## src/rtl/alu_seq_if.sv

```systemverilog
// Command, memory-bus, ALU and register-file signals of the ALU sequencer.
// The slave modport is the sequencer's view; master is the surrounding datapath.
interface alu_seq_if;
   logic       cmd_valid;
   logic       cmd_ready;
   logic [3:0] cmd_func;
   logic       cmd_rmw;
   logic       rd_req;
   logic       rd_ack;
   logic [7:0] rd_data;
   logic       wr_req;
   logic       wr_ack;
   logic [7:0] wr_data;
   logic [8:0] alu_op;
   logic [7:0] DR;
   logic [7:0] DI;
   logic       C;
   logic [7:0] alu_out;
   logic       alu_C;
   logic       alu_Z;
   logic       alu_N;
   logic       alu_V;
   logic       rf_we;
   logic [7:0] rf_wdata;
   logic [3:0] flags;
   logic       done;
   logic       err;

   modport slave (
      input  cmd_valid, cmd_func, cmd_rmw,
      input  rd_ack, rd_data, wr_ack,
      input  alu_out, alu_C, alu_Z, alu_N, alu_V,
      output cmd_ready, rd_req, wr_req, wr_data,
      output alu_op, DR, DI, C,
      output rf_we, rf_wdata, flags, done, err
   );

   modport master (
      output cmd_valid, cmd_func, cmd_rmw,
      output rd_ack, rd_data, wr_ack,
      output alu_out, alu_C, alu_Z, alu_N, alu_V,
      input  cmd_ready, rd_req, wr_req, wr_data,
      input  alu_op, DR, DI, C,
      input  rf_we, rf_wdata, flags, done, err
   );
endinterface

```

## src/rtl/alu_seq.sv

```systemverilog
// ALU command sequencer: operand fetch, single-cycle ALU execute, register or
// memory writeback, flag update. Every output is a registered FSM output.
module alu_seq #(
   parameter int RD_TIMEOUT = 0
) (
   input logic      clk,
   input logic      reset,
   alu_seq_if.slave bus
);

   typedef enum logic [2:0] {
      IDLE,
      READ,
      EXEC,
      WRITE,
      FIN
   } state_t;

   typedef enum logic [3:0] {
      F_ORA = 4'd0,
      F_AND = 4'd1,
      F_EOR = 4'd2,
      F_ADC = 4'd3,
      F_LDA = 4'd4,
      F_CMP = 4'd5,
      F_SBC = 4'd6,
      F_INC = 4'd7,
      F_DEC = 4'd8,
      F_ASL = 4'd9,
      F_ROL = 4'd10,
      F_LSR = 4'd11,
      F_ROR = 4'd12,
      F_PLA = 4'd13,
      F_IL0 = 4'd14,
      F_IL1 = 4'd15
   } func_t;

   localparam bit         TMO_EN   = (RD_TIMEOUT > 0);
   localparam logic [15:0] TMO_LAST = 16'((RD_TIMEOUT > 0) ? RD_TIMEOUT - 1 : 0);

   state_t     state;
   func_t      func_q;
   logic       rmw_q;
   logic       ready_q;
   logic       rd_req_q;
   logic       wr_req_q;
   logic [7:0] wr_data_q;
   logic [8:0] alu_op_q;
   logic [7:0] dr_q;
   logic       rf_we_q;
   logic [7:0] rf_wdata_q;
   logic [3:0] flags_q;
   logic       done_q;
   logic       err_q;
   logic [15:0] tmo_cnt;

   logic       tmo_hit;
   func_t      cmd_f;
   logic       cmd_mem_form;
   logic       cmd_illegal;
   logic       cmd_needs_read;
   logic [3:0] alu_flags;
   logic [3:0] upd_mask;

   // Memory-source variants select DR as the A operand; register variants use A-sel 000.
   function automatic logic [8:0] op_enc(input func_t f, input logic mem);
      logic [2:0] src;
      src = mem ? 3'b001 : 3'b000;
      case (f)
         F_ORA:   return 9'b0_0_100_00_00;
         F_AND:   return 9'b0_0_101_00_00;
         F_EOR:   return 9'b0_0_110_00_00;
         F_ADC:   return 9'b0_0_000_01_10;
         F_SBC:   return 9'b0_0_000_11_10;
         F_CMP:   return 9'b0_0_000_11_01;
         F_LDA:   return 9'b0_0_001_00_00;
         F_INC:   return {2'b00, src, 4'b0001};
         F_DEC:   return {2'b00, src, 4'b1000};
         F_ASL:   return {2'b10, src, 4'b0000};
         F_ROL:   return {2'b10, src, 4'b0011};
         F_LSR:   return {2'b11, src, 4'b0000};
         F_ROR:   return {2'b11, src, 4'b0011};
         F_PLA:   return 9'b0_1_001_00_00;
         default: return '0;
      endcase
   endfunction

   // Which of {N,V,Z,C} a function is allowed to update.
   function automatic logic [3:0] flag_mask(input func_t f);
      case (f)
         F_ADC, F_SBC:                 return 4'b1111;
         F_CMP:                        return 4'b1011;
         F_ASL, F_ROL, F_LSR, F_ROR:   return 4'b1011;
         default:                      return 4'b1010;
      endcase
   endfunction

   assign tmo_hit        = TMO_EN && (tmo_cnt == TMO_LAST);
   assign cmd_f          = func_t'(bus.cmd_func);
   assign cmd_illegal    = (cmd_f == F_IL0) || (cmd_f == F_IL1);
   assign cmd_mem_form   = bus.cmd_rmw && (bus.cmd_func inside {[4'd7:4'd12]});
   assign cmd_needs_read = !(bus.cmd_func inside {[4'd7:4'd12]}) || bus.cmd_rmw;
   assign alu_flags      = {bus.alu_N, bus.alu_V, bus.alu_Z, bus.alu_C};
   assign upd_mask       = flag_mask(func_q);

   always_ff @(posedge clk) begin
      if (!reset) begin
         state      <= IDLE;
         func_q     <= F_ORA;
         rmw_q      <= 1'b0;
         ready_q    <= 1'b1;
         rd_req_q   <= 1'b0;
         wr_req_q   <= 1'b0;
         wr_data_q  <= '0;
         alu_op_q   <= '0;
         dr_q       <= '0;
         rf_we_q    <= 1'b0;
         rf_wdata_q <= '0;
         flags_q    <= '0;
         done_q     <= 1'b0;
         err_q      <= 1'b0;
         tmo_cnt    <= '0;
      end else begin
         done_q  <= 1'b0;
         err_q   <= 1'b0;
         rf_we_q <= 1'b0;
         case (state)
            IDLE: begin
               if (bus.cmd_valid && ready_q) begin
                  func_q  <= cmd_f;
                  rmw_q   <= cmd_mem_form;
                  ready_q <= 1'b0;
                  tmo_cnt <= '0;
                  if (cmd_illegal) begin
                     state  <= FIN;
                     done_q <= 1'b1;
                     err_q  <= 1'b1;
                  end else if (cmd_needs_read) begin
                     state    <= READ;
                     rd_req_q <= 1'b1;
                  end else begin
                     state    <= EXEC;
                     alu_op_q <= op_enc(cmd_f, cmd_mem_form);
                  end
               end
            end

            READ: begin
               if (bus.rd_ack) begin
                  dr_q     <= bus.rd_data;
                  rd_req_q <= 1'b0;
                  alu_op_q <= op_enc(func_q, rmw_q);
                  state    <= EXEC;
               end else if (tmo_hit) begin
                  rd_req_q <= 1'b0;
                  state    <= FIN;
                  done_q   <= 1'b1;
                  err_q    <= 1'b1;
               end else begin
                  tmo_cnt <= tmo_cnt + 16'd1;
               end
            end

            EXEC: begin
               alu_op_q <= '0;
               flags_q  <= (flags_q & ~upd_mask) | (alu_flags & upd_mask);
               if (rmw_q) begin
                  wr_data_q <= bus.alu_out;
                  wr_req_q  <= 1'b1;
                  tmo_cnt   <= '0;
                  state     <= WRITE;
               end else begin
                  // CMP only produces flags; everything else writes the register file.
                  if (func_q != F_CMP) begin
                     rf_wdata_q <= bus.alu_out;
                     rf_we_q    <= 1'b1;
                  end
                  done_q <= 1'b1;
                  state  <= FIN;
               end
            end

            WRITE: begin
               if (bus.wr_ack) begin
                  wr_req_q <= 1'b0;
                  done_q   <= 1'b1;
                  state    <= FIN;
               end else if (tmo_hit) begin
                  wr_req_q <= 1'b0;
                  done_q   <= 1'b1;
                  err_q    <= 1'b1;
                  state    <= FIN;
               end else begin
                  tmo_cnt <= tmo_cnt + 16'd1;
               end
            end

            FIN: begin
               ready_q <= 1'b1;
               state   <= IDLE;
            end

            default: begin
               rd_req_q <= 1'b0;
               wr_req_q <= 1'b0;
               alu_op_q <= '0;
               ready_q  <= 1'b1;
               state    <= IDLE;
            end
         endcase
      end
   end

   assign bus.cmd_ready = ready_q;
   assign bus.rd_req    = rd_req_q;
   assign bus.wr_req    = wr_req_q;
   assign bus.wr_data   = wr_data_q;
   assign bus.alu_op    = alu_op_q;
   assign bus.DR        = dr_q;
   assign bus.DI        = dr_q;
   assign bus.C         = flags_q[0];
   assign bus.rf_we     = rf_we_q;
   assign bus.rf_wdata  = rf_wdata_q;
   assign bus.flags     = flags_q;
   assign bus.done      = done_q;
   assign bus.err       = err_q;

endmodule

```

## src/flat_wrapper.sv

```systemverilog
// flat-port wrapper written by rule: the top's interface ports become plain ports
module alu_seq_flat 
#(
   parameter int RD_TIMEOUT = 0
)
  (clk, reset, bus_cmd_valid, bus_cmd_func, bus_cmd_rmw, bus_rd_ack, bus_rd_data, bus_wr_ack, bus_alu_out, bus_alu_C, bus_alu_Z, bus_alu_N, bus_alu_V, bus_cmd_ready, bus_rd_req, bus_wr_req, bus_wr_data, bus_alu_op, bus_DR, bus_DI, bus_C, bus_rf_we, bus_rf_wdata, bus_flags, bus_done, bus_err);
  alu_seq_if bus_i ();
  input logic clk;
  input logic reset;
  input wire logic [$bits(bus_i.cmd_valid)-1:0] bus_cmd_valid;
  input wire logic [$bits(bus_i.cmd_func)-1:0] bus_cmd_func;
  input wire logic [$bits(bus_i.cmd_rmw)-1:0] bus_cmd_rmw;
  input wire logic [$bits(bus_i.rd_ack)-1:0] bus_rd_ack;
  input wire logic [$bits(bus_i.rd_data)-1:0] bus_rd_data;
  input wire logic [$bits(bus_i.wr_ack)-1:0] bus_wr_ack;
  input wire logic [$bits(bus_i.alu_out)-1:0] bus_alu_out;
  input wire logic [$bits(bus_i.alu_C)-1:0] bus_alu_C;
  input wire logic [$bits(bus_i.alu_Z)-1:0] bus_alu_Z;
  input wire logic [$bits(bus_i.alu_N)-1:0] bus_alu_N;
  input wire logic [$bits(bus_i.alu_V)-1:0] bus_alu_V;
  output wire logic [$bits(bus_i.cmd_ready)-1:0] bus_cmd_ready;
  output wire logic [$bits(bus_i.rd_req)-1:0] bus_rd_req;
  output wire logic [$bits(bus_i.wr_req)-1:0] bus_wr_req;
  output wire logic [$bits(bus_i.wr_data)-1:0] bus_wr_data;
  output wire logic [$bits(bus_i.alu_op)-1:0] bus_alu_op;
  output wire logic [$bits(bus_i.DR)-1:0] bus_DR;
  output wire logic [$bits(bus_i.DI)-1:0] bus_DI;
  output wire logic [$bits(bus_i.C)-1:0] bus_C;
  output wire logic [$bits(bus_i.rf_we)-1:0] bus_rf_we;
  output wire logic [$bits(bus_i.rf_wdata)-1:0] bus_rf_wdata;
  output wire logic [$bits(bus_i.flags)-1:0] bus_flags;
  output wire logic [$bits(bus_i.done)-1:0] bus_done;
  output wire logic [$bits(bus_i.err)-1:0] bus_err;
  assign bus_i.cmd_valid = bus_cmd_valid;
  assign bus_i.cmd_func = bus_cmd_func;
  assign bus_i.cmd_rmw = bus_cmd_rmw;
  assign bus_i.rd_ack = bus_rd_ack;
  assign bus_i.rd_data = bus_rd_data;
  assign bus_i.wr_ack = bus_wr_ack;
  assign bus_i.alu_out = bus_alu_out;
  assign bus_i.alu_C = bus_alu_C;
  assign bus_i.alu_Z = bus_alu_Z;
  assign bus_i.alu_N = bus_alu_N;
  assign bus_i.alu_V = bus_alu_V;
  assign bus_cmd_ready = bus_i.cmd_ready;
  assign bus_rd_req = bus_i.rd_req;
  assign bus_wr_req = bus_i.wr_req;
  assign bus_wr_data = bus_i.wr_data;
  assign bus_alu_op = bus_i.alu_op;
  assign bus_DR = bus_i.DR;
  assign bus_DI = bus_i.DI;
  assign bus_C = bus_i.C;
  assign bus_rf_we = bus_i.rf_we;
  assign bus_rf_wdata = bus_i.rf_wdata;
  assign bus_flags = bus_i.flags;
  assign bus_done = bus_i.done;
  assign bus_err = bus_i.err;
  alu_seq #(.RD_TIMEOUT(RD_TIMEOUT)) u_core (.clk(clk), .reset(reset), .bus(bus_i));
endmodule
```

## config.mk

```make
export PLATFORM = asap7
export DESIGN_NAME = alu_seq_flat
export DESIGN_NICKNAME = d
export VERILOG_FILES = /design/src/rtl/alu_seq_if.sv /design/src/rtl/alu_seq.sv /design/src/flat_wrapper.sv
export SDC_FILE = /design/constraint.sdc
export NUM_CORES = 1
export LEC_CHECK = 0
export BUFFER_PORTS_ARGS = -buffer_cell BUFx2_ASAP7_75t_R
export CAP_MARGIN = 25
export CORE_ASPECT_RATIO = 1.25
export CORE_MARGIN = 1
export CORE_UTILIZATION = 25
export CORNER = TC
export CTS_BUF_LIST = BUFx16f_ASAP7_75t_R
export DETAILED_ROUTE_END_ITERATION = 12
export SLEW_MARGIN = 30
export SYNTH_ARGS = -nofsm -noshare
export SYNTH_HDL_FRONTEND = slang
export SYNTH_SLANG_ARGS = --single-unit
```

## constraint.sdc

```tcl
# times in ps, capacitances in fF
create_clock -name clk -period 580 [get_ports clk]
set_input_delay 145 -clock clk [delete_from_list [all_inputs] [get_ports clk]]
set_output_delay 145 -clock clk [all_outputs]
set_load 2 [all_outputs]
```

## asap7_excerpts/config.mk

```make
# Excerpt of asap7/config.mk
# A value set with ?= is a default, which the design's own settings replace.
export DONT_USE_CELLS          = *x1p*_ASAP7* *xp*_ASAP7*
export DONT_USE_CELLS          += SDF* ICG*
export IO_PLACER_H             ?= M4
export IO_PLACER_V             ?= M5
export MIN_ROUTING_LAYER       ?= M2
export MIN_CLK_ROUTING_LAYER   ?= M4
export MAX_ROUTING_LAYER       ?= M7
```

## asap7_excerpts/tech.lef

```lef
# Excerpt of asap7/lef/asap7_tech_1x_201209.lef
LAYER M2
  TYPE ROUTING ;
  DIRECTION HORIZONTAL ;
  WIDTH 0.018 ;
  PITCH 0.045 0.036 ;
END M2
LAYER M3
  TYPE ROUTING ;
  DIRECTION VERTICAL ;
  PITCH 0.036 ;
  WIDTH 0.018 ;
END M3
LAYER M4
  TYPE ROUTING ;
  DIRECTION HORIZONTAL ;
  PITCH 0.048 ;
  WIDTH 0.024 ;
END M4
LAYER M5
  TYPE ROUTING ;
  DIRECTION VERTICAL ;
  PITCH 0.048 ;
  WIDTH 0.024 ;
END M5
LAYER M6
  TYPE ROUTING ;
  DIRECTION HORIZONTAL ;
  PITCH 0.064 ;
  WIDTH 0.032 ;
END M6
LAYER M7
  TYPE ROUTING ;
  DIRECTION VERTICAL ;
  PITCH 0.064 ;
  WIDTH 0.032 ;
  TYPE ROUTING ;
  DIRECTION VERTICAL ;
END M7
# Excerpt of asap7/lef/asap7sc7p5t_28_R_1x_220121a.lef
SITE asap7sc7p5t
  CLASS CORE ;
  SIZE 0.054 BY 0.270 ;
END asap7sc7p5t
```

## asap7_excerpts/setRC.tcl

```tcl
# Excerpt of asap7/setRC.tcl
# Resistance in kohm and capacitance in fF, per um of wire. Final timing uses extracted values instead.
set_layer_rc -layer M2 -resistance 4.62311E-02 -capacitance 1.84542E-01
set_layer_rc -layer M3 -resistance 3.63251E-02 -capacitance 1.53955E-01
set_layer_rc -layer M4 -resistance 2.03083E-02 -capacitance 1.89434E-01
set_layer_rc -layer M5 -resistance 1.93005E-02 -capacitance 1.71593E-01
set_layer_rc -layer M6 -resistance 1.18619E-02 -capacitance 1.76146E-01
set_layer_rc -layer M7 -resistance 1.25311E-02 -capacitance 1.47030E-01
set_wire_rc -signal -resistance 3.23151E-02 -capacitance 1.73323E-01
set_wire_rc -clock -resistance 5.13971E-02 -capacitance 1.44549E-01
```

## asap7_excerpts/cells.lib

```liberty
/* Parts of the Liberty data used for synthesis and timing (excerpt, values as in the source).
   Cells: for some kinds of gate, the type with the most total area after synthesis of the first
   run. It also covers part of the worst setup path after layout of the first run. Delay tables are
   given for some arcs of that path, cut to the rows and columns near its slews and loads. Units and
   nominal conditions, the same in each file, are given once. Everything else is left out. */
/* asap7/lib/NLDM/asap7sc7p5t_AO_RVT_TT_nldm_211120.lib.gz */
library (asap7sc7p5t_AO_RVT_TT_nldm_211120) {
  delay_model : table_lookup;
  capacitive_load_unit (1,ff);
  leakage_power_unit : "1pW";
  time_unit : "1ps";
  voltage_unit : "1V";
  nom_temperature : 25;
  nom_voltage : 0.7;
  operating_conditions (PVT_0P7V_25C) {
    process : 1;
    temperature : 25;
    voltage : 0.7;
  }
  cell (AO21x1_ASAP7_75t_R) {
    area : 0.08748;
    leakage_power () {
      value : 121.333;
    }
    pin (Y) {
      direction : output;
      function : "(A1 * A2) + (B)";
    }
    pin (A1) {
      direction : input;
      capacitance : 0.556025;
    }
    pin (A2) {
      direction : input;
      capacitance : 0.57002;
    }
    pin (B) {
      direction : input;
      capacitance : 0.570737;
    }
  }
}
/* asap7/lib/NLDM/asap7sc7p5t_INVBUF_RVT_TT_nldm_220122.lib.gz */
library (asap7sc7p5t_INVBUF_RVT_TT_nldm_211120) {
  lu_table_template (delay_template_7x7_x1) {
    variable_1 : input_net_transition;
    variable_2 : total_output_net_capacitance;
  }
  cell (BUFx2_ASAP7_75t_R) {
    area : 0.0729;
    pin (Y) {
      direction : output;
      function : "A";
      timing () {
        related_pin : "A";
        timing_sense : positive_unate;
        timing_type : combinational;
        cell_rise (delay_template_7x7_x1) {
          index_1 ("5, 10");
          index_2 ("5.76, 11.52, 23.04");
          values ( \
            "26.5415, 38.1179, 60.9729", \
            "28.3809, 39.8884, 62.7182" \
          );
        }
      }
    }
    pin (A) {
      direction : input;
      capacitance : 0.534279;
    }
  }
  cell (INVx1_ASAP7_75t_R) {
    area : 0.04374;
    leakage_power () {
      value : 51.1588;
    }
    pin (Y) {
      direction : output;
      function : "!A";
      timing () {
        related_pin : "A";
        timing_sense : negative_unate;
        timing_type : combinational;
        cell_fall (delay_template_7x7_x1) {
          index_1 ("40, 80");
          index_2 ("1.44, 2.88, 5.76");
          values ( \
            "17.8226, 24.5832, 35.049", \
            "23.7179, 33.1966, 47.1425" \
          );
        }
      }
    }
    pin (A) {
      direction : input;
      capacitance : 0.619928;
    }
  }
}
/* asap7/lib/NLDM/asap7sc7p5t_OA_RVT_TT_nldm_211120.lib.gz */
library (asap7sc7p5t_OA_RVT_TT_nldm_211120) {
  lu_table_template (delay_template_7x7_x1) {
    variable_1 : input_net_transition;
    variable_2 : total_output_net_capacitance;
  }
  cell (OA211x2_ASAP7_75t_R) {
    area : 0.11664;
    leakage_power () {
      value : 158.446;
    }
    pin (Y) {
      direction : output;
      function : "(A1 * B * C) + (A2 * B * C)";
      timing () {
        related_pin : "A1";
        timing_sense : positive_unate;
        timing_type : combinational;
        cell_rise (delay_template_7x7_x1) {
          index_1 ("40, 80");
          index_2 ("1.44, 2.88");
          values ( \
            "36.2462, 40.3988", \
            "44.6327, 48.8613" \
          );
        }
      }
    }
    pin (A1) {
      direction : input;
      capacitance : 0.488092;
    }
    pin (A2) {
      direction : input;
      capacitance : 0.516908;
    }
    pin (B) {
      direction : input;
      capacitance : 0.393812;
    }
    pin (C) {
      direction : input;
      capacitance : 0.404454;
    }
  }
}
/* asap7/lib/NLDM/asap7sc7p5t_SEQ_RVT_TT_nldm_220123.lib */
library (asap7sc7p5t_SEQ_RVT_TT_nldm_220123) {
  cell (DFFHQNx1_ASAP7_75t_R) {
    area : 0.2916;
    leakage_power () {
      value : 229.737;
    }
    pin (QN) {
      direction : output;
      function : "IQN";
    }
    pin (CLK) {
      direction : input;
      capacitance : 0.474736;
    }
    pin (D) {
      direction : input;
      capacitance : 0.558822;
    }
    ff (IQN,IQNN) {
      clocked_on : "CLK";
      next_state : "!D";
    }
  }
}
/* asap7/lib/NLDM/asap7sc7p5t_SIMPLE_RVT_TT_nldm_211120.lib.gz */
library (asap7sc7p5t_SIMPLE_RVT_TT_nldm_211120) {
  lu_table_template (delay_template_7x7_x1) {
    variable_1 : input_net_transition;
    variable_2 : total_output_net_capacitance;
  }
  cell (AND5x1_ASAP7_75t_R) {
    area : 0.11664;
    pin (Y) {
      direction : output;
      function : "(A * B * C * D * E)";
      timing () {
        related_pin : "B";
        timing_sense : positive_unate;
        timing_type : combinational;
        cell_fall (delay_template_7x7_x1) {
          index_1 ("40, 80");
          index_2 ("5.76, 11.52");
          values ( \
            "48.345, 67.0876", \
            "57.7204, 76.5729" \
          );
        }
      }
    }
    pin (A) {
      direction : input;
      capacitance : 0.515454;
    }
    pin (B) {
      direction : input;
      capacitance : 0.467662;
    }
    pin (C) {
      direction : input;
      capacitance : 0.466734;
    }
    pin (D) {
      direction : input;
      capacitance : 0.468173;
    }
    pin (E) {
      direction : input;
      capacitance : 0.505024;
    }
  }
  cell (NAND2x1_ASAP7_75t_R) {
    area : 0.08748;
    leakage_power () {
      value : 91.2355;
    }
    pin (Y) {
      direction : output;
      function : "(!A) + (!B)";
    }
    pin (A) {
      direction : input;
      capacitance : 0.990183;
    }
    pin (B) {
      direction : input;
      capacitance : 0.990331;
    }
  }
  cell (OR3x1_ASAP7_75t_R) {
    area : 0.08748;
    pin (Y) {
      direction : output;
      function : "(A) + (B) + (C)";
      timing () {
        related_pin : "C";
        timing_sense : positive_unate;
        timing_type : combinational;
        cell_fall (delay_template_7x7_x1) {
          index_1 ("5, 10, 20");
          index_2 ("2.88, 5.76, 11.52");
          values ( \
            "37.4773, 47.77, 66.8839", \
            "38.621, 48.8835, 68.0187", \
            "40.6799, 50.9759, 70.111" \
          );
        }
      }
    }
    pin (A) {
      direction : input;
      capacitance : 0.591509;
    }
    pin (B) {
      direction : input;
      capacitance : 0.553062;
    }
    pin (C) {
      direction : input;
      capacitance : 0.553348;
    }
  }
}
```

Use of the excerpt's cells after synthesis of the first run
instances and area
  cell type                      count  area of all instances (um2)
  DFFHQNx1                       51     14.872
  OA211x2                        44     5.132
  AO21x1                         37     3.237
  INVx1                          58     2.537
  NAND2x1                        20     1.750
  BUFx2                          23     1.677
  OR3x1                          16     1.400
  AND5x1                         1      0.117
  types not in the excerpt (25)  94     10.731
  total                          344    41.451

Cell delays on the worst setup path of the routed design of the first run
Extracted parasitics: loads include the wires, and delays are computed at the effective capacitance, not at the whole load.

start of the path
  path kind = input to register
  input arrival = 145.0 ps

arc by arc
  cell type  arc      transitions   wire delay to the input (ps)  input slew (ps)  fanout  load (fF)  arc delay (ps)  arrival at the output (ps)
  BUFx2      A to Y   rise to rise  0.0                           0.1              11      7.88       28.5            173.5
  INVx1      A to Y   rise to fall  0.9                           40.2             7       4.92       31.8            206.2
  AND5x1     B to Y   fall to fall  0.4                           42.1             1       0.62       32.1            238.7
  OR3x1      C to Y   fall to fall  0.0                           9.5              11      8.00       55.3            294.1
  NAND2x1    A to Y   fall to rise  1.5                           63.7             8       4.78       47.6            343.1
  OA211x2    A1 to Y  rise to rise  0.6                           59.7             1       0.60       37.9            381.6

end of the path
  data arrival time = 381.6 ps
  data required time = 606.6 ps
  path slack = 224.9 ps

==> results of run 1 <==
layer usage:
| layer | GRT usage (%) | share of wire, % | vias to the layer above |
|---|---|---|---|
| M1 | - | - | 1256 |
| M2 | 11.2 | 39 | 1675 |
| M3 | 10.7 | 48 | 171 |
| M4 | 1.60 | 8.6 | 42 |
| M5 | 2.07 | 4.5 | 0 |
| M6 | 0 | 0 | 0 |
| M7 | 0 | 0 | - |
per-stage QoR:
stage | worst slack [ps] | hold WS, ps | std cells
floorplan | 240 | 56.4 | 344
global placement | 187 | 58.9 | 496
detailed placement | 180 | 59.0 | 496
CTS | 228 | 59.1 | 503
global route | 216 | 62.6 | 503
finish | 225 | 58.6 | 503
cell usage in the layout, fill, tap and decap left out:
cell      instances
INVx1            59
BUFx2            81
AO22x1            2
AND5x1            1
NAND3x1           2
NOR2x1            4
OR4x1             1
AND4x1            7
OA21x2            4
NAND2x1          20
AOI211x1          2
OR3x1            16
OR2x2             9
INVx3             3
AND3x2            1
AOI22x1           1
AOI21x1           5
BUFx16f           5
AND3x1           11
AO31x2            1
OA31x2            1
DFFHQNx1         51
OA211x2          44
XNOR2x2           4
AND2x2           11
XOR2x2            2
AO21x1           37
AO33x2            2
OAI21x1           9
NAND2x2           1
final cells by class:
class	count	area [µm²]
fillers	752	115
repair buffers	81	5.90
clock buffers	5	1.60
well taps	106	3.09
inverters	60	2.68
multi-input cells	198	20.6
flip-flops and latches	51	14.9
clock inverters	2	0.117
path summary, 6_finish.rpt:
kind | start | endpoint | slack [ps] | depth (start not counted)
max | bus_cmd_func[3] | u_core.bus.alu_op[8] | 225 | 6
min | u_core.bus.flags[0] | u_core.bus.flags[0] | 59 | 1
max reg2reg | u_core.state[2] | u_core.bus.rf_wdata[0] | 246 | 5
min reg2reg | u_core.bus.flags[0] | u_core.bus.flags[0] | 59 | 1
worst max-delay path: stages:
cell and delay (ps):
BUFx2 29, INVx1 32, AND5x1 32, OR3x1 55, NAND2x1 48, OA211x2 38
power groups by stage:
stage,Sequential [W],Clock (W),Combinational (W)
finish,0.000178,0.0000998,0.000254
detailed placement,0.000181,0,0.000255
global route,0.000180,0.000104,0.000268
CTS,0.000179,0.000101,0.000256
global placement,0.000181,0,0.000253
floorplan,0.000168,0,0.000245
cells by family after synthesis:
logic type | share of synthesized area [%]
simple gates | 18.6
flops | 35.9
buf+inv | 14.5
compound gates | 28.7
xor+xnor | 2.32
sequential cells by signal, indices dropped and copies added (netlist names):
register              flops
u_core.bus.rf_we          1
u_core.state              3
u_core.bus.done           1
u_core.func_q             4
u_core.bus.wr_data        8
u_core.bus.rd_req         1
u_core.rmw_q              1
u_core.bus.cmd_ready      1
u_core.bus.flags          4
u_core.bus.DI             8
u_core.bus.err            1
u_core.bus.rf_wdata       8
u_core.bus.wr_req         1
u_core.bus.alu_op         9
==> flow_summary.toml, run 1 <==
[synth]
synth_seq_area_share_pct = 35.9
syn_area_um2 = 41.5
synth_nets = 374
netlist_instances = 344
yosysWarnings = 1
synthArstFlopShare_pct = 0
synth_area_leader_cell = "DFFHQNx1"
avgSynthCellArea_um2 = 0.120
dominantRegCellSynth = "DFFHQNx1"
synth_commonest_cells = "INVx1 (58), DFFHQNx1 (51), OA211x2 (44)"
ys_seq_elements = 51
synth.most_common_cell = "INVx1"
synth.top_cell.area_share_pct = 35.9
synth_area_leaders = "DFFHQNx1 (36%), OA211x2 (12%), AO21x1 (7.8%)"
synth_cell_types = 33

[sta]
skew_ps = 2.97
min_period_over_period_pct = 61.2
tightest_slew_ps = 166
slew_headroom_pct = 48.2
slew_violations = 0
setup_violations = 0
fin_crit_ps = 355
fmax_ghz = 2.82
rsz0062_at_grt = "false"
tns_ps = 0
hold_viol_final = 0

[global_route]
grt_pass1_vias = 2951
grt_pass1_wl_um = 1470
gr-total-overflow = 0
gr-usage-all-layers_pct = 5.24
grt_max_degree = 50

[route]
avgViaCountPerCell = 6.25
wl_um = 943
drt_iter0_markers = 51
dr.pass1.iters = 4
vias = 3144
drc_errors = 0
wl_m3_um = 451
m2_length_um = 367
wl_m4_um = 81
wire_per_inst_um = 1.87
ant_nets = 0

[cts]
clock-sinks = 51
ctsResizeCount = 0
clockBufferDepth = 2
clockRootBuffer = "BUFx16f"
cts_setup_buffers = 0
cts_tree = "built"
insertion_delay_ps = 41
h-tree-depth = 2
cts_buffers = 5
clkTransAtPathRegs_ps = 12
cts_hold_buf = 0

[layout]
antennaDiodeCount = 0
finalInstanceArea_um2 = 48.9
fin_nets = 427
final_layout_size_suffix_gt1_share_pct = 42.6
final_util_pct = 29.8
syn2layout_area_growth_pct = 17.9

[setup_path]
crit_type = "primary input to flop"
critPathCaptureType = "flop"
crit_fanout = 11
critPathRequiredTime_ps = 607
crit_path_start_kind = "primary input"
arrival_ps = 382

[floorplan]
die_h_um = 16.4
initial_core_util_pct = 25.3
io_pins = 82
row_count = 53
coreArea_um2 = 164
die-area_um2 = 222
fp.dieW_um = 13.5

[placed_design]
placedInstanceArea_um2 = 47.1
dp_hpwl_um = 732
io_buffers = 81
gp_congestion = 0.546

[job]
max-cap-violations = 0

[power]
p_leak_nw = 44.5
combinationalPowerShare_pct = 47.8
power_frac_seq_pct = 33.5
power_w = 0.000532
internal_power_w = 0.000336
ir_drop_mv = 1.73
p_clk_share_pct = 18.7
swShare_pct = 36.9
switching_power_w = 0.000196
cellPowerDensity_nw_per_um2 = 10900

[status]
outcome = "complete, no violations"

[hold_path]
hold_path.class = "flop to flop"
(Power assumes the default switching activity.)
==> run 2: changes to the inputs <==
--- a/config.mk
+++ b/config.mk
@@ -5,6 +5,7 @@
 export SDC_FILE = /design/constraint.sdc
 export NUM_CORES = 1
 export LEC_CHECK = 0
+export ABC_AREA = 1
 export BUFFER_PORTS_ARGS = -buffer_cell BUFx2_ASAP7_75t_R
 export CAP_MARGIN = 25
 export CORE_ASPECT_RATIO = 1.25
==> constraint.sdc (replaced) <==
# times in ps, capacitances in fF
create_clock -name clk -period 300 [get_ports clk]
set_input_delay 75 -clock clk [delete_from_list [all_inputs] [get_ports clk]]
set_output_delay 75 -clock clk [all_outputs]
set_load 2 [all_outputs]
==> flow_summary.toml, run 2 <==
[hold_path]
hold_path.class = "flop to flop"

[placed_design]
place_inst = 535
dp_hpwl_um = 727
io_buffers = 81
placedInstanceArea_um2 = 50.8
gp_congestion = 0.529
dp_slack_ps = 7.99

[setup_path]
rrSetupSlack_ps = 15
critPathRequiredTime_ps = 328
critPathCaptureType = "flop"
path_common_cell = "NOR2x2"
crit_type = "flop to flop"
crit_path_start_kind = "flop"
crit_fanout = 10
arrival_ps = 313
crit_path_top_delay_cell = "DFFHQNx1"
crit_chain = "NAND3x2, NOR2x2, NOR2x2, NAND2x2, NOR2x2, NAND2x1, AOI21x1"
cpPeakStageDelay_ps = 86

[synth]
synth_comb_area_leader = "compound AO/OA/AOI/OAI gates"
synth_compound_area_share_pct = 27.8
avgSynthCellArea_um2 = 0.119
syn_area_um2 = 42.4
synth_area_leader_cell = "DFFHQNx1"
synth_nets = 385
synth.most_common_cell = "INVx1"
synth.top_cell.area_share_pct = 35.1
netlist_instances = 355
ys_seq_elements = 51
synthArstFlopShare_pct = 0
synth_xor_xnor_area_share_pct = 0
dominantRegCellSynth = "DFFHQNx1"
synthAdderAreaFrac_pct = 0
synth_cell_types = 26
synth_seq_area_share_pct = 35.1
yosysWarnings = 1
synth_area_leaders = "DFFHQNx1 (35%), NAND2x1 (9.9%), OAI21x1 (8.8%)"
synth_commonest_cells = "INVx1 (64), DFFHQNx1 (51), NAND2x1 (48)"
yosys.area_share.simple_pct = 25.3

[sta]
fin_crit_ps = 285
tns_ps = 0
min_period_over_period_pct = 95.1
slew_headroom_pct = 69.9
setup_violations = 0
rsz0062_at_grt = "false"
tightest_slew_ps = 96.2
fmax_ghz = 3.50
setup_slack_ps = 14.7
hold_viol_final = 0
slew_violations = 0
skew_ps = 1.92

[status]
outcome = "complete, no violations"

[floorplan]
coreArea_um2 = 166
io_pins = 82
initial_core_util_pct = 25.5
fp.dieW_um = 13.6
row_count = 53
die-area_um2 = 226
die_h_um = 16.6

[route]
ant_nets = 0
wire_per_inst_um = 1.61
dr.pass1.iters = 2
vias = 3048
avgViaCountPerCell = 5.62
drt_iter0_markers = 38
drc_errors = 0
wl_um = 875

[cts]
insertion_delay_ps = 41
ctsResizeCount = 0
cts_tree = "built"
clkTransAtPathRegs_ps = 11
clock-sinks = 51
clockRootBuffer = "BUFx16f"
clockBufferDepth = 2
cts_buffers = 5
h-tree-depth = 2
cts_setup_buffers = 0
cts_hold_buf = 0

[job]
max-cap-violations = 0

[power]
cellPowerDensity_nw_per_um2 = 19000
ir_drop_mv = 3.72
p_leak_nw = 47.1

[layout]
antennaDiodeCount = 0
syn2layout_area_growth_pct = 24.0
layout.cells.non_filler = 542
final_layout_size_suffix_gt1_share_pct = 38.5
final_cell_mix = "BUFx2 (81), INVx1 (64), DFFHQNx1 (51)"
final_util_pct = 31.6
finalInstanceArea_um2 = 52.5
fin_nets = 466
final_common_cell = "BUFx2"
largest_reg_flops = 9

[global_route]
grt_pass1_vias = 2938
gr-total-overflow = 0
gr-usage-all-layers_pct = 4.78
grt_max_degree = 17
grt_pass1_wl_um = 1370
-- run 2: cell types whose count changed in the layout (fill, tap and decap cells not counted), moves of 7 or more --
cell	previous run	this run
AO21x1	37	9
OR3x1	16	5
AOI21x1	5	21
NOR2x2	0	7
OR2x2	9	0
NOR2x1	4	19
NAND2x1	20	48
OAI21x1	9	32
AND4x1	7	0
OA21x2	4	32
INVx2	0	7
BUFx3	0	15
OA211x2	44	8
-- run 2: area by class of cell --
| class | count | area [µm²] |
|---|---|---|
| Fill cell | 795 | 114 |
| Multi-Input combinational cell | 212 | 22.5 |
| Sequential cell | 51 | 14.9 |
| Timing Repair Buffer | 96 | 7.22 |
| Inverter | 70 | 3.16 |
| Tap cell | 106 | 3.09 |
| Clock buffer | 5 | 1.60 |
| Clock inverter | 2 | 0.117 |
-- run 2: cell families (layout without fill, tap and decap cells) --
family	Yosys count	count (layout)
compound gates	106	106
simple gates	106	106
buf+inv	92	173
flops	51	51
-- run 2: critical path: cells and delay by family, from the launching register on --
family / cells / cell delay (ps)
AO/OA/AOI/OAI: 1 / 15
flip-flops: 1 / 86
AND/OR/NAND/NOR: 6 / 168
-- run 2: path summary, 6_finish.rpt --
kind	startpoint	to	depth (start not counted)
max	u_core.state[2]	u_core.bus.alu_op[3]	7
min	u_core.bus.rf_wdata[1]	u_core.bus.rf_wdata[1]	1
max reg2reg	u_core.state[2]	u_core.bus.alu_op[3]	7
min reg2reg	u_core.bus.rf_wdata[1]	u_core.bus.rf_wdata[1]	1
-- run 2: through the flow --
| stage | hold WS [ps] | power [W] |
|---|---|---|
| global route | 54.0 | 0.00104 |
| detailed placement | 53.0 | 0.000822 |
| global placement | 52.5 | 0.000818 |
| finish | 52.5 | 0.00100 |
| floorplan | 51.4 | 0.000721 |
| CTS | 53.1 | 0.00101 |
-- run 2: report_power, final --
group	leakage, nW	internal (W)	switching [W]	total (W)
clock	2.66	0.000117	0.0000736	0.000191
sequential	11.3	0.000298	0.0000401	0.000338
combinational	33.1	0.000186	0.000286	0.000472
total	47.1	0.000601	0.000400	0.00100
-- run 2: per-layer routing --
layer | global-route usage, % | routed length [µm]
M3 | 9.95 | 433
M5 | 2.06 | 42
M6 | 0 | 0
M7 | 0 | 0
M2 | 9.51 | 324
M4 | 1.73 | 74
